==> config.mk <==
export PLATFORM = ihp-sg13g2
export DESIGN_NAME = fb_reader_flat
export DESIGN_NICKNAME = d
export VERILOG_FILES = /design/src/rtl/fb_reader_if.sv /design/src/rtl/fb_reader.sv /design/src/flat_wrapper.sv
export SDC_FILE = /design/constraint.sdc
export NUM_CORES = 1
export LEC_CHECK = 0
export BUFFER_PORTS_ARGS = -buffer_cell sg13g2_buf_2
export CAP_MARGIN = 20
export CORE_MARGIN = 30
export CORE_UTILIZATION = 60
export DETAILED_ROUTE_END_ITERATION = 6
export GPL_TIMING_DRIVEN = 1
export PLACE_DENSITY = 0.83
export SETUP_SLACK_MARGIN = 0.1
export SYNTH_ARGS = -nofsm -noshare
export SYNTH_HDL_FRONTEND = slang
export SYNTH_SLANG_ARGS = --single-unit
==> constraint.sdc <==
create_clock -name clk -period 2.2 [get_ports clk]
set_input_delay 0 -clock clk [delete_from_list [all_inputs] [get_ports clk]]
set_output_delay 0 -clock clk [all_outputs]
set_load 0.01 [all_outputs]
==> src/rtl/fb_reader_if.sv <==
// Pixel stream from the framebuffer scan-out reader to the display driver.
// The reader drives the master side; the consumer drives ready.
interface fb_reader_if #(
   parameter int DATA_W = 8
);
   logic [DATA_W-1:0] data;
   logic              valid;
   logic              ready;
   logic              sof;
   logic              eol;

   modport master (output data, output valid, output sof, output eol, input ready);
   modport slave  (input data, input valid, input sof, input eol, output ready);
endinterface

==> src/rtl/fb_reader.sv <==
// Raster scan-out of the framebuffer starting at a programmable scroll row,
// two-cycle reads shared politely with the writer, 2-entry FIFO toward the LCD.
module fb_reader #(
   parameter int WIDTH  = 320,
   parameter int HEIGHT = 240,
   parameter int ADDR_W = 17,
   parameter int DATA_W = 8
) (
   input  logic              clk,
   input  logic              reset,
   input  logic              start,
   input  logic [7:0]        scroll_row,
   input  logic              ram_busy,
   output logic [ADDR_W-1:0] ram_addr,
   output logic              ram_hold,
   input  logic [DATA_W-1:0] ram_rdata,
   output logic              busy,
   output logic              frame_done,
   fb_reader_if.master       pix
);

   localparam int COL_W  = $clog2(WIDTH);
   localparam int LINE_W = $clog2(HEIGHT);
   localparam int ENT_W  = DATA_W + 2;

   typedef enum logic [1:0] {
      S_IDLE    = 2'd0,
      S_ISSUE   = 2'd1,
      S_CAPTURE = 2'd2,
      S_DRAIN   = 2'd3
   } state_t;

   // Row-to-address as a sum of shifted copies of row, one per set bit of WIDTH.
   function automatic logic [ADDR_W-1:0] row_base_of(input logic [7:0] row);
      logic [ADDR_W-1:0] acc;
      acc = {ADDR_W{1'b0}};
      for (int b = 0; b < 32; b++) begin
         if (WIDTH[b]) begin
            acc = acc + (ADDR_W'(row) << b);
         end else begin
            acc = acc;
         end
      end
      return acc;
   endfunction

   state_t              state_r;
   logic [COL_W-1:0]    col_r;
   logic [LINE_W-1:0]   line_r;
   logic [7:0]          row_r;
   logic [ADDR_W-1:0]   row_base_r;
   logic [ADDR_W-1:0]   addr_r;
   logic                ram_hold_r;
   logic                busy_r;
   logic                done_r;

   logic [ENT_W-1:0]    fifo_mem_r [2];
   logic                wr_ptr_r;
   logic                rd_ptr_r;
   logic [1:0]          count_r;

   logic [7:0]          start_row_s;
   logic                col_last_s;
   logic                row_last_s;
   logic                frame_last_s;
   logic                issue_ok_s;
   logic                push_s;
   logic                pop_s;
   logic                sof_s;
   logic [ENT_W-1:0]    head_s;

   assign start_row_s  = (scroll_row >= 8'(HEIGHT)) ? 8'd0 : scroll_row;
   assign col_last_s   = (col_r == COL_W'(WIDTH - 1));
   assign row_last_s   = (row_r == 8'(HEIGHT - 1));
   assign frame_last_s = col_last_s && (line_r == LINE_W'(HEIGHT - 1));
   assign issue_ok_s   = !ram_busy && (count_r <= 2'd1);
   assign push_s       = (state_r == S_CAPTURE);
   assign pop_s        = (count_r != 2'd0) && pix.ready;
   assign sof_s        = (line_r == {LINE_W{1'b0}}) && (col_r == {COL_W{1'b0}});
   assign head_s       = fifo_mem_r[rd_ptr_r];

   assign ram_addr   = addr_r;
   assign ram_hold   = ram_hold_r;
   assign busy       = busy_r;
   assign frame_done = done_r;
   assign pix.valid  = (count_r != 2'd0);
   assign pix.data   = head_s[DATA_W-1:0];
   assign pix.eol    = head_s[DATA_W];
   assign pix.sof    = head_s[DATA_W+1];

   // Scan-out FSM: raster counters, read handshake and frame bookkeeping.
   always_ff @(posedge clk or posedge reset) begin
      if (reset) begin
         state_r    <= S_IDLE;
         col_r      <= {COL_W{1'b0}};
         line_r     <= {LINE_W{1'b0}};
         row_r      <= 8'd0;
         row_base_r <= {ADDR_W{1'b0}};
         addr_r     <= {ADDR_W{1'b0}};
         ram_hold_r <= 1'b0;
         busy_r     <= 1'b0;
         done_r     <= 1'b0;
      end else begin
         ram_hold_r <= 1'b0;
         done_r     <= 1'b0;
         case (state_r)
            S_IDLE: begin
               // A start landing on the frame_done cycle is deliberately dropped.
               if (start && !done_r) begin
                  row_r      <= start_row_s;
                  col_r      <= {COL_W{1'b0}};
                  line_r     <= {LINE_W{1'b0}};
                  row_base_r <= row_base_of(start_row_s);
                  addr_r     <= row_base_of(start_row_s);
                  busy_r     <= 1'b1;
                  state_r    <= S_ISSUE;
               end
            end
            S_ISSUE: begin
               if (issue_ok_s) begin
                  ram_hold_r <= 1'b1;
                  state_r    <= S_CAPTURE;
               end
            end
            S_CAPTURE: begin
               if (col_last_s) begin
                  col_r  <= {COL_W{1'b0}};
                  line_r <= line_r + LINE_W'(1);
                  if (row_last_s) begin
                     row_r      <= 8'd0;
                     row_base_r <= {ADDR_W{1'b0}};
                     addr_r     <= {ADDR_W{1'b0}};
                  end else begin
                     row_r      <= row_r + 8'd1;
                     row_base_r <= row_base_r + ADDR_W'(WIDTH);
                     addr_r     <= row_base_r + ADDR_W'(WIDTH);
                  end
               end else begin
                  col_r  <= col_r + COL_W'(1);
                  addr_r <= addr_r + ADDR_W'(1);
               end
               state_r <= frame_last_s ? S_DRAIN : S_ISSUE;
            end
            S_DRAIN: begin
               if ((count_r == 2'd0) || ((count_r == 2'd1) && pop_s)) begin
                  done_r  <= 1'b1;
                  busy_r  <= 1'b0;
                  state_r <= S_IDLE;
               end
            end
            default: begin
               state_r <= S_IDLE;
            end
         endcase
      end
   end

   // Two-entry pixel FIFO holding {sof, eol, data}.
   always_ff @(posedge clk or posedge reset) begin
      if (reset) begin
         fifo_mem_r[0] <= {ENT_W{1'b0}};
         fifo_mem_r[1] <= {ENT_W{1'b0}};
         wr_ptr_r      <= 1'b0;
         rd_ptr_r      <= 1'b0;
         count_r       <= 2'd0;
      end else begin
         if (push_s) begin
            fifo_mem_r[wr_ptr_r] <= {sof_s, col_last_s, ram_rdata};
            wr_ptr_r             <= ~wr_ptr_r;
         end
         if (pop_s) begin
            rd_ptr_r <= ~rd_ptr_r;
         end
         case ({push_s, pop_s})
            2'b10:   count_r <= count_r + 2'd1;
            2'b01:   count_r <= count_r - 2'd1;
            default: count_r <= count_r;
         endcase
      end
   end

endmodule

==> src/flat_wrapper.sv <==
// flat-port wrapper written by rule: the top's interface ports become plain ports
module fb_reader_flat 
#(
   parameter int WIDTH  = 320,
   parameter int HEIGHT = 240,
   parameter int ADDR_W = 17,
   parameter int DATA_W = 8
)
  (clk, reset, start, scroll_row, ram_busy, ram_addr, ram_hold, ram_rdata, busy, frame_done, pix_data, pix_valid, pix_sof, pix_eol, pix_ready);
  fb_reader_if #(.DATA_W(DATA_W)) pix_i ();
  input  logic clk;
  input  logic reset;
  input  logic start;
  input  logic [7:0] scroll_row;
  input  logic ram_busy;
  output logic [ADDR_W-1:0] ram_addr;
  output logic ram_hold;
  input  logic [DATA_W-1:0] ram_rdata;
  output logic busy;
  output logic frame_done;
  output wire logic [$bits(pix_i.data)-1:0] pix_data;
  output wire logic [$bits(pix_i.valid)-1:0] pix_valid;
  output wire logic [$bits(pix_i.sof)-1:0] pix_sof;
  output wire logic [$bits(pix_i.eol)-1:0] pix_eol;
  input wire logic [$bits(pix_i.ready)-1:0] pix_ready;
  assign pix_data = pix_i.data;
  assign pix_valid = pix_i.valid;
  assign pix_sof = pix_i.sof;
  assign pix_eol = pix_i.eol;
  assign pix_i.ready = pix_ready;
  fb_reader #(.WIDTH(WIDTH), .HEIGHT(HEIGHT), .ADDR_W(ADDR_W), .DATA_W(DATA_W)) u_core (.clk(clk), .reset(reset), .start(start), .scroll_row(scroll_row), .ram_busy(ram_busy), .ram_addr(ram_addr), .ram_hold(ram_hold), .ram_rdata(ram_rdata), .busy(busy), .frame_done(frame_done), .pix(pix_i));
endmodule
==> impl_results.md, run 1 <==
- Fin. Hold Viols: 0
- Worst setup SP type: flip-flop
- Root Buffer Master: buf_4
- Status: finished, violations left
- Final min period: around 1.7 ns
- Hold Path Depth: 4
- Rel. slew slack: between 80% and 90%
- Seq/Total Area, Yosys: between 40% and 50%
- Delay-heaviest family, CP: simple AND/OR/NAND/NOR gates
- Worst endpoint required time: ~2.4 ns
- HPWL Detailed: 14500 um
- Synth area leader: dfrbpq_1
- Fill cells: roughly 700
- Tap Count: 0
- Syn Area/Cell: 15.9 um2
- Count of cell types in the netlist: 34
- R2R depth: 7
- Critical R2R Launch: u_core.state_r[1]$_DFFE_PP0P_
- Sink Count: 88
- Hold path endpoint: u_core.row_base_r[6]$_DFFE_PP0P_
- Crit path kind: reg2reg
- Cell Count, Final, Fillers Out: around 690
- Worst skew pair latency: 0.33 ns
- Avg Vias per Cell: approximately 6.9
- Register Area: between 0.004 and 0.005 mm2
- DRT Wirelength: between 15000 and 20000 um
- Leak Pwr: between 300 and 400 nW
- Number of nets in the layout: 700
- Pre-CTS setup slack: 0.543 ns
- H-tree levels: 4
- Bufs on Longest Clock Path: 2
- RSZ-0062 raised after global routing: no
- CTS buffer count: 17
- Worst-margin pin slew: roughly 0.44 ns
- Most used cell along the critical path: buf_1
- GRT Residual Overflow: 0
- Metal2 Wirelength: between 9000 and 10000 um
- DR WL Metal3: 8450 um
- Maximum capacitance violations: 0
- Top Metal Used: Metal5
- Number of remaining DRC errors: 0
- Syn nets: 610
- Cell Pwr Density: 559 mW/mm2
- Fin crit share: about four fifths
- Port Buf Inserts: 51
- Layout Skew: ~0.0067 ns
- Clock slew at reported path FFs: 0.04 ns
- Internal reg-to-reg setup slack: ~0.48 ns
- Flop and latch count out of synthesis: slightly below 90
- Share of cells above drive strength 1: 11.8%
- Post-synth top cells: dfrbpq_1, o21ai_1, a21oi_1
- Initial antenna violation count: 0
- Peak VDD IR: between 0.006 and 0.007 V
- Synthesized instance count: 589
- Top Ports: between 50 and 60
- Largest net degree at the start of global routing: 17
- Worst Hold Class: in2reg
- Die area: ~0.034 mm2
- CTS tree: built
- Max Slew Vio Count: 0
- Vias in the first global route: roughly 4600
- Die height: around 180 um
- CP Cell Sequence: buf_1 -> nand2b_1 -> nor2_1 -> buf_1 -> a21oi_1 -> a21o_1 -> a22oi_1
- Final worst slack: about 0.48 ns
- Die Width: 185 um
- Max Fclk: 580 MHz
- Final Wtd Congestion: between 0.5 and 0.6
- Number of core rows: 32
- Failing checks: max-fanout violations
- All-Layer GR Usage: 7.40%
- Primary FF master, synth: dfrbpq_1
- Setup TNS Final: 0 ns
- Vias: 4719
- Max-fanout violation count: 1
- TritonRoute pass-1 iters: 4
- Routed wl Metal4: around 820 um
- Area contributors post-synth: dfrbpq_1, o21ai_1, mux2_1
- N_diodes: 0
- Hold Path Origin: scroll_row[0]
- Starting density of the core: 62.3%
- Slowest stage delay, CP: ~0.4 ns
- Buf+Inv Stages, Crit Path: 2
- Core ar.: between 0.015 and 0.02 mm2
- WL/cell: 27.5 um
- Top-count cell post-synth: dfrbpq_1
- Area Overhead vs Synth: 11.2%
- Syn Std Cell Area: roughly 0.0094 mm2
- Total of warnings raised by yosys: 1
- Remaining antenna violation count after routing: 0
- DRT iter0 DRCs: about 350
- First-pass GRT wire length: ~30000 um
- Setup violations, final: 0
- Critical register-to-register path endpoint: u_core.ram_addr[13]$_DFFE_PP0P_
- CP max-delay cell: nor2_1
- Post-synth top area share: 46.0%
- Max FO, Critical Path: 7
- Post-CTS Resized: 0
- Area of the multi-input gates: between 0.004 and 0.005 mm2
- Setup crit end kind: flip-flop
- Inst Count DP: about 650
- Worst Path Arrival: ~1.9 ns
worst max-delay path by stage:
stage	startpoint	endpoint	slack (ns)	cells past startpoint
detailed placement	u_core.state_r[1]$_DFFE_PP0P_	u_core.ram_addr[13]$_DFFE_PP0P_	0.54	7
CTS	u_core.state_r[1]$_DFFE_PP0P_	u_core.ram_addr[13]$_DFFE_PP0P_	0.53	7
global placement	u_core.state_r[1]$_DFFE_PP0P_	u_core.row_base_r[13]$_DFFE_PP0P_	0.65	7
global route	u_core.state_r[1]$_DFFE_PP0P_	u_core.ram_addr[13]$_DFFE_PP0P_	0.41	7
finish	u_core.state_r[1]$_DFFE_PP0P_	u_core.ram_addr[13]$_DFFE_PP0P_	0.48	7
floorplan	reset	u_core.busy$_DFFE_PP0P_	0.47	1
power breakdown:
group / internal (mW) / switching (mW)
sequential: 2.91 / 0.333
clock: 0.559 / 0.408
combinational: 0.717 / 0.903
sequential cells by signal, indices dropped and copies added, names as in the netlist, 2 cells and up:
register	cells
u_core.fifo_mem_r	20
u_core.ram_addr	17
u_core.row_base_r	17
u_core.col_r	9
u_core.line_r	8
u_core.row_r	8
u_core.count_r	2
u_core.state_r	2
worst register-to-register path, stage by stage (launching register included):
cell	delay, ns
dfrbpq_1	0.23
buf_1	0.20
nand2b_1	0.20
nor2_1	0.40
buf_1	0.25
a21oi_1	0.10
a21o_1	0.12
a22oi_1	0.09
cell type report:
type,count,area share (%)
timing repair buffer,116,10.2
sequential,88,41.4
inverter,29,1.51
clock inverter,8,0.418
multi-input combinational,427,42.7
clock buffer,17,3.76
logic make-up (layout without fill, tap and decap cells):
| logic type | after synthesis | count (layout) | synth area share (%) |
|---|---|---|---|
| muxes | 31 | 31 | 6.00 |
| xor gates and xnor gates | 28 | 28 | 4.34 |
| and+or+nand+nor | 211 | 211 | 20.5 |
| AOI/OAI and AO/OA | 157 | 157 | 16.7 |
| buffers and inverters | 74 | 170 | 6.51 |
| DFF | 88 | 88 | 46.0 |
metal layers:
layer / track usage [%] / vias up
Metal1: - / 2319
Metal2: 18.7 / 2218
Metal3: 11.6 / 176
Metal4: 0.104 / 6
Metal5: 0 / -
metrics by stage:
| stage | area (um2) | utilization (%) | power, mW | hold slack, ns |
|---|---|---|---|---|
| floorplan | 9370 | - | 4.34 | 0.0637 |
| global placement | 9760 | 64.9 | 4.78 | 0.145 |
| detailed placement | 9760 | 64.9 | 4.84 | 0.144 |
| CTS | 10400 | 69.2 | 5.83 | 0.000739 |
| global route | 10400 | 69.3 | 6.12 | 0.0302 |
| finish | 10400 | 69.3 | 5.83 | 0.0402 |
placed cells by master (no fill, tap or decap), drive strengths merged:
master | netlist | layout
a22oi | 11 | 11
nor2 | 44 | 44
nand2b | 7 | 7
dfrbpq | 88 | 88
nand4 | 13 | 13
or2 | 8 | 8
nor2b | 14 | 14
nand3b | 4 | 4
nor4 | 13 | 13
or4 | 1 | 1
nand2 | 42 | 42
mux2 | 31 | 31
buf | 45 | 119
nand3 | 22 | 22
xnor2 | 15 | 15
and4 | 7 | 7
xor2 | 13 | 13
dlygate4sd3 | 0 | 14
a21o | 10 | 10
inv | 29 | 37
nor3 | 20 | 20
and3 | 4 | 4
o21ai | 65 | 65
and2 | 12 | 12
a21oi | 59 | 59
a221oi | 12 | 12
what timing repair did:
item                                   CTS  global route
setup buffers                            0             0
endpoints found under the hold margin   25             4
hold buffers                            13             1
No activity file was read; power rests on OpenSTA's default activity.
==> inputs of run 2 (changes only) <==
clock period = 1.6 ns   (was 2.2 ns; I/O delays follow)
==> impl_results.md, run 2 (synthesized netlist as in run 1, its figures left out) <==
- Status: finished, violations left
- Failing checks: max-fanout violations
- Worst-margin pin slew: 0.282 ns (-0.160 ns)
- Layout Skew: 0.00574 ns (-0.000972 ns)
- TritonRoute pass-1 iters: 4 (unchanged)
- Pwr Total: 8.10 mW (+39%)
- Peak VDD IR: 0.0111 V (+68%)
- Sink Count: 88 (unchanged)
- Fill cells: 720 (+2.7%)
- Starting density of the core: 62.3% (unchanged)
- Top Ports: 52 (unchanged)
- Number of nets in the layout: 720 (+2.9%)
- Max Fclk: 705 MHz (+22%)
- Slowest stage delay, CP: 0.23 ns (-0.17 ns)
- Routed wl Metal4: 972 um (+18%)
- Worst skew pair latency: 0.33 ns (about the same)
- RSZ-0062 raised after global routing: no
- Share of cells above drive strength 1: 13.8% (+1.9 points)
- Max reg flops: 20 (unchanged)
- Avg Vias per Cell: 6.86 (-0.45%)
- N_diodes: 0 (unchanged)
- Buf+Inv Stages, Crit Path: 1 (-1)
- DRT iter0 DRCs: 377 (+6.8%)
- Setup crit end kind: flip-flop
- H-tree levels: 4 (unchanged)
- Clock slew at reported path FFs: 0.04 ns (about the same)
- Number of core rows: 32 (unchanged)
- Register Area: 0.00431 mm2 (about the same)
- WL/cell: 27.3 um (-0.76%)
- HPWL Detailed: 14700 um (+1.5%)
- Bufs on Longest Clock Path: 2 (unchanged)
- Leak Pwr: 337 nW (-5.0%)
- Final min period: 1.42 ns (-0.306 ns)
- Most common cell after layout, fill and taps aside: dfrbpq_1
- Die Width: 185 um (unchanged)
- CTS tree: built
- DR WL Metal3: 8450 um (about the same)
- Cell Pwr Density: 763 mW/mm2 (+36%)
- Setup violations, final: 0 (unchanged)
- CP max-delay cell: and4_1
- Area Overhead vs Synth: 13.3%
- Crit path kind: reg2reg
- CTS buffer count: 17 (unchanged)
- DRT Wirelength: 19200 um (+2.1%)
- Setup TNS Final: 0 ns (unchanged)
- Metal2 Wirelength: 9800 um (+2.8%)
- Core ar.: 0.0150 mm2 (unchanged)
- Largest Register: u_core.fifo_mem_r
- Fin. Hold Viols: 0 (unchanged)
- Top Metal Used: Metal5
- Root Buffer Master: buf_4
- Rel. slew slack: 88.8% (+6.4 points)
- GRT Residual Overflow: 0 (unchanged)
- Delay-heaviest family, CP: simple AND/OR/NAND/NOR gates
- Largest net degree at the start of global routing: 17 (unchanged)
- Remaining antenna violation count after routing: 0 (unchanged)
- Most frequent cells in the layout: dfrbpq_1, o21ai_1, buf_1, buf_2, a21oi_1
- First-pass GRT wire length: 30200 um (+0.67%)
- Worst Path Arrival: 1.62 ns (-0.30 ns)
- Maximum capacitance violations: 0 (unchanged)
- Final Wtd Congestion: 0.511 (+0.27%)
- All-Layer GR Usage: 7.49% (+0.092 points)
- Area of the multi-input gates: 0.00447 mm2 (+0.33%)
- Max Slew Vio Count: 0 (unchanged)
- Die area: 0.0342 mm2 (unchanged)
- Worst endpoint required time: 1.80 ns (-0.59 ns)
- Die height: 185 um (unchanged)
- Worst Hold Class: in2reg
- Number of remaining DRC errors: 0 (unchanged)
- CP Cell Sequence: and4_1 -> and3_1 -> nand2b_2 -> nor2_2 -> buf_1 -> a221oi_1 -> a21oi_1
- Tap Count: 0 (unchanged)
- Fin crit share: 88.6% (+10 points)
- Worst setup SP type: flip-flop
- Initial antenna violation count: 0 (unchanged)
- Vias: 4835 (+2.5%)
- Vias in the first global route: 4719 (+2.1%)
- Port Buf Inserts: 51 (unchanged)
- Max FO, Critical Path: 7 (unchanged)
- Max-fanout violation count: 1 (unchanged)
run 2: final timing paths:
path                                                  start                          endpoint  slack [ns]  cells past startpoint
setup / recovery                u_core.row_r[1]$_DFFE_PP0P_    u_core.ram_addr[6]$_DFFE_PP0P_        0.18                      7
hold reg to reg            u_core.row_base_r[0]$_DFFE_PP0P_  u_core.row_base_r[0]$_DFFE_PP0P_        0.28                      1
hold / removal                                        start     u_core.state_r[0]$_DFFE_PP0P_        0.02                      4
max in group asynchronous                             reset    u_core.ram_addr[7]$_DFFE_PP0P_        0.76                      6
min in group asynchronous                             reset  u_core.fifo_mem_r[6]$_DFFE_PP0P_        0.32                      3
setup reg to reg                u_core.row_r[1]$_DFFE_PP0P_    u_core.ram_addr[6]$_DFFE_PP0P_        0.18                      7
run 2: area by class of cell:
class	count	area share [%]
Clock buffer	17	3.69
Inverter	29	1.50
Timing Repair Buffer	136	11.7
Clock inverter	8	0.410
Multi-Input combinational cell	427	42.1
Sequential cell	88	40.6
run 2: worst reg2reg max path: cells and delay by family, from the launching register on:
kind | cells | stage delay (ns)
AO/OA/AOI/OAI | 2 | 0.25
buffers and inverters | 1 | 0.14
flip-flops | 1 | 0.22
AND/OR/NAND/NOR | 4 | 0.67
run 2: routing by layer:
layer | track usage [%] | vias up
Metal5 | 0 | -
Metal2 | 19.0 | 2261
Metal3 | 11.6 | 209
Metal4 | 0.221 | 2
Metal1 | - | 2363
run 2: stage by stage:
stage	hold slack [ns]	cell area, um2	cells	worst slack [ns]	util, %
global placement	0.145	9900	663	0.122	65.9
global route	0.0155	10600	705	0.0977	70.6
floorplan	0.0637	9370	589	0.306	-
detailed placement	0.161	9900	663	0.0629	65.9
finish	0.0242	10600	705	0.182	70.6
CTS	0.00861	10600	703	0.118	70.3
run 2: where the power goes:
group / switching, mW / internal [mW]
logic: 1.28 / 1.03
registers: 0.454 / 4.00
clock network: 0.563 / 0.768
run 2: what timing repair did:
action                     in CTS  in global routing
pin swaps                       0                  1
gates resized for setup         0                  9
hold endpoints to repair       28                  0
setup buffers                   2                  2
hold buffers                   13                  0
setup endpoints to repair       6                 22
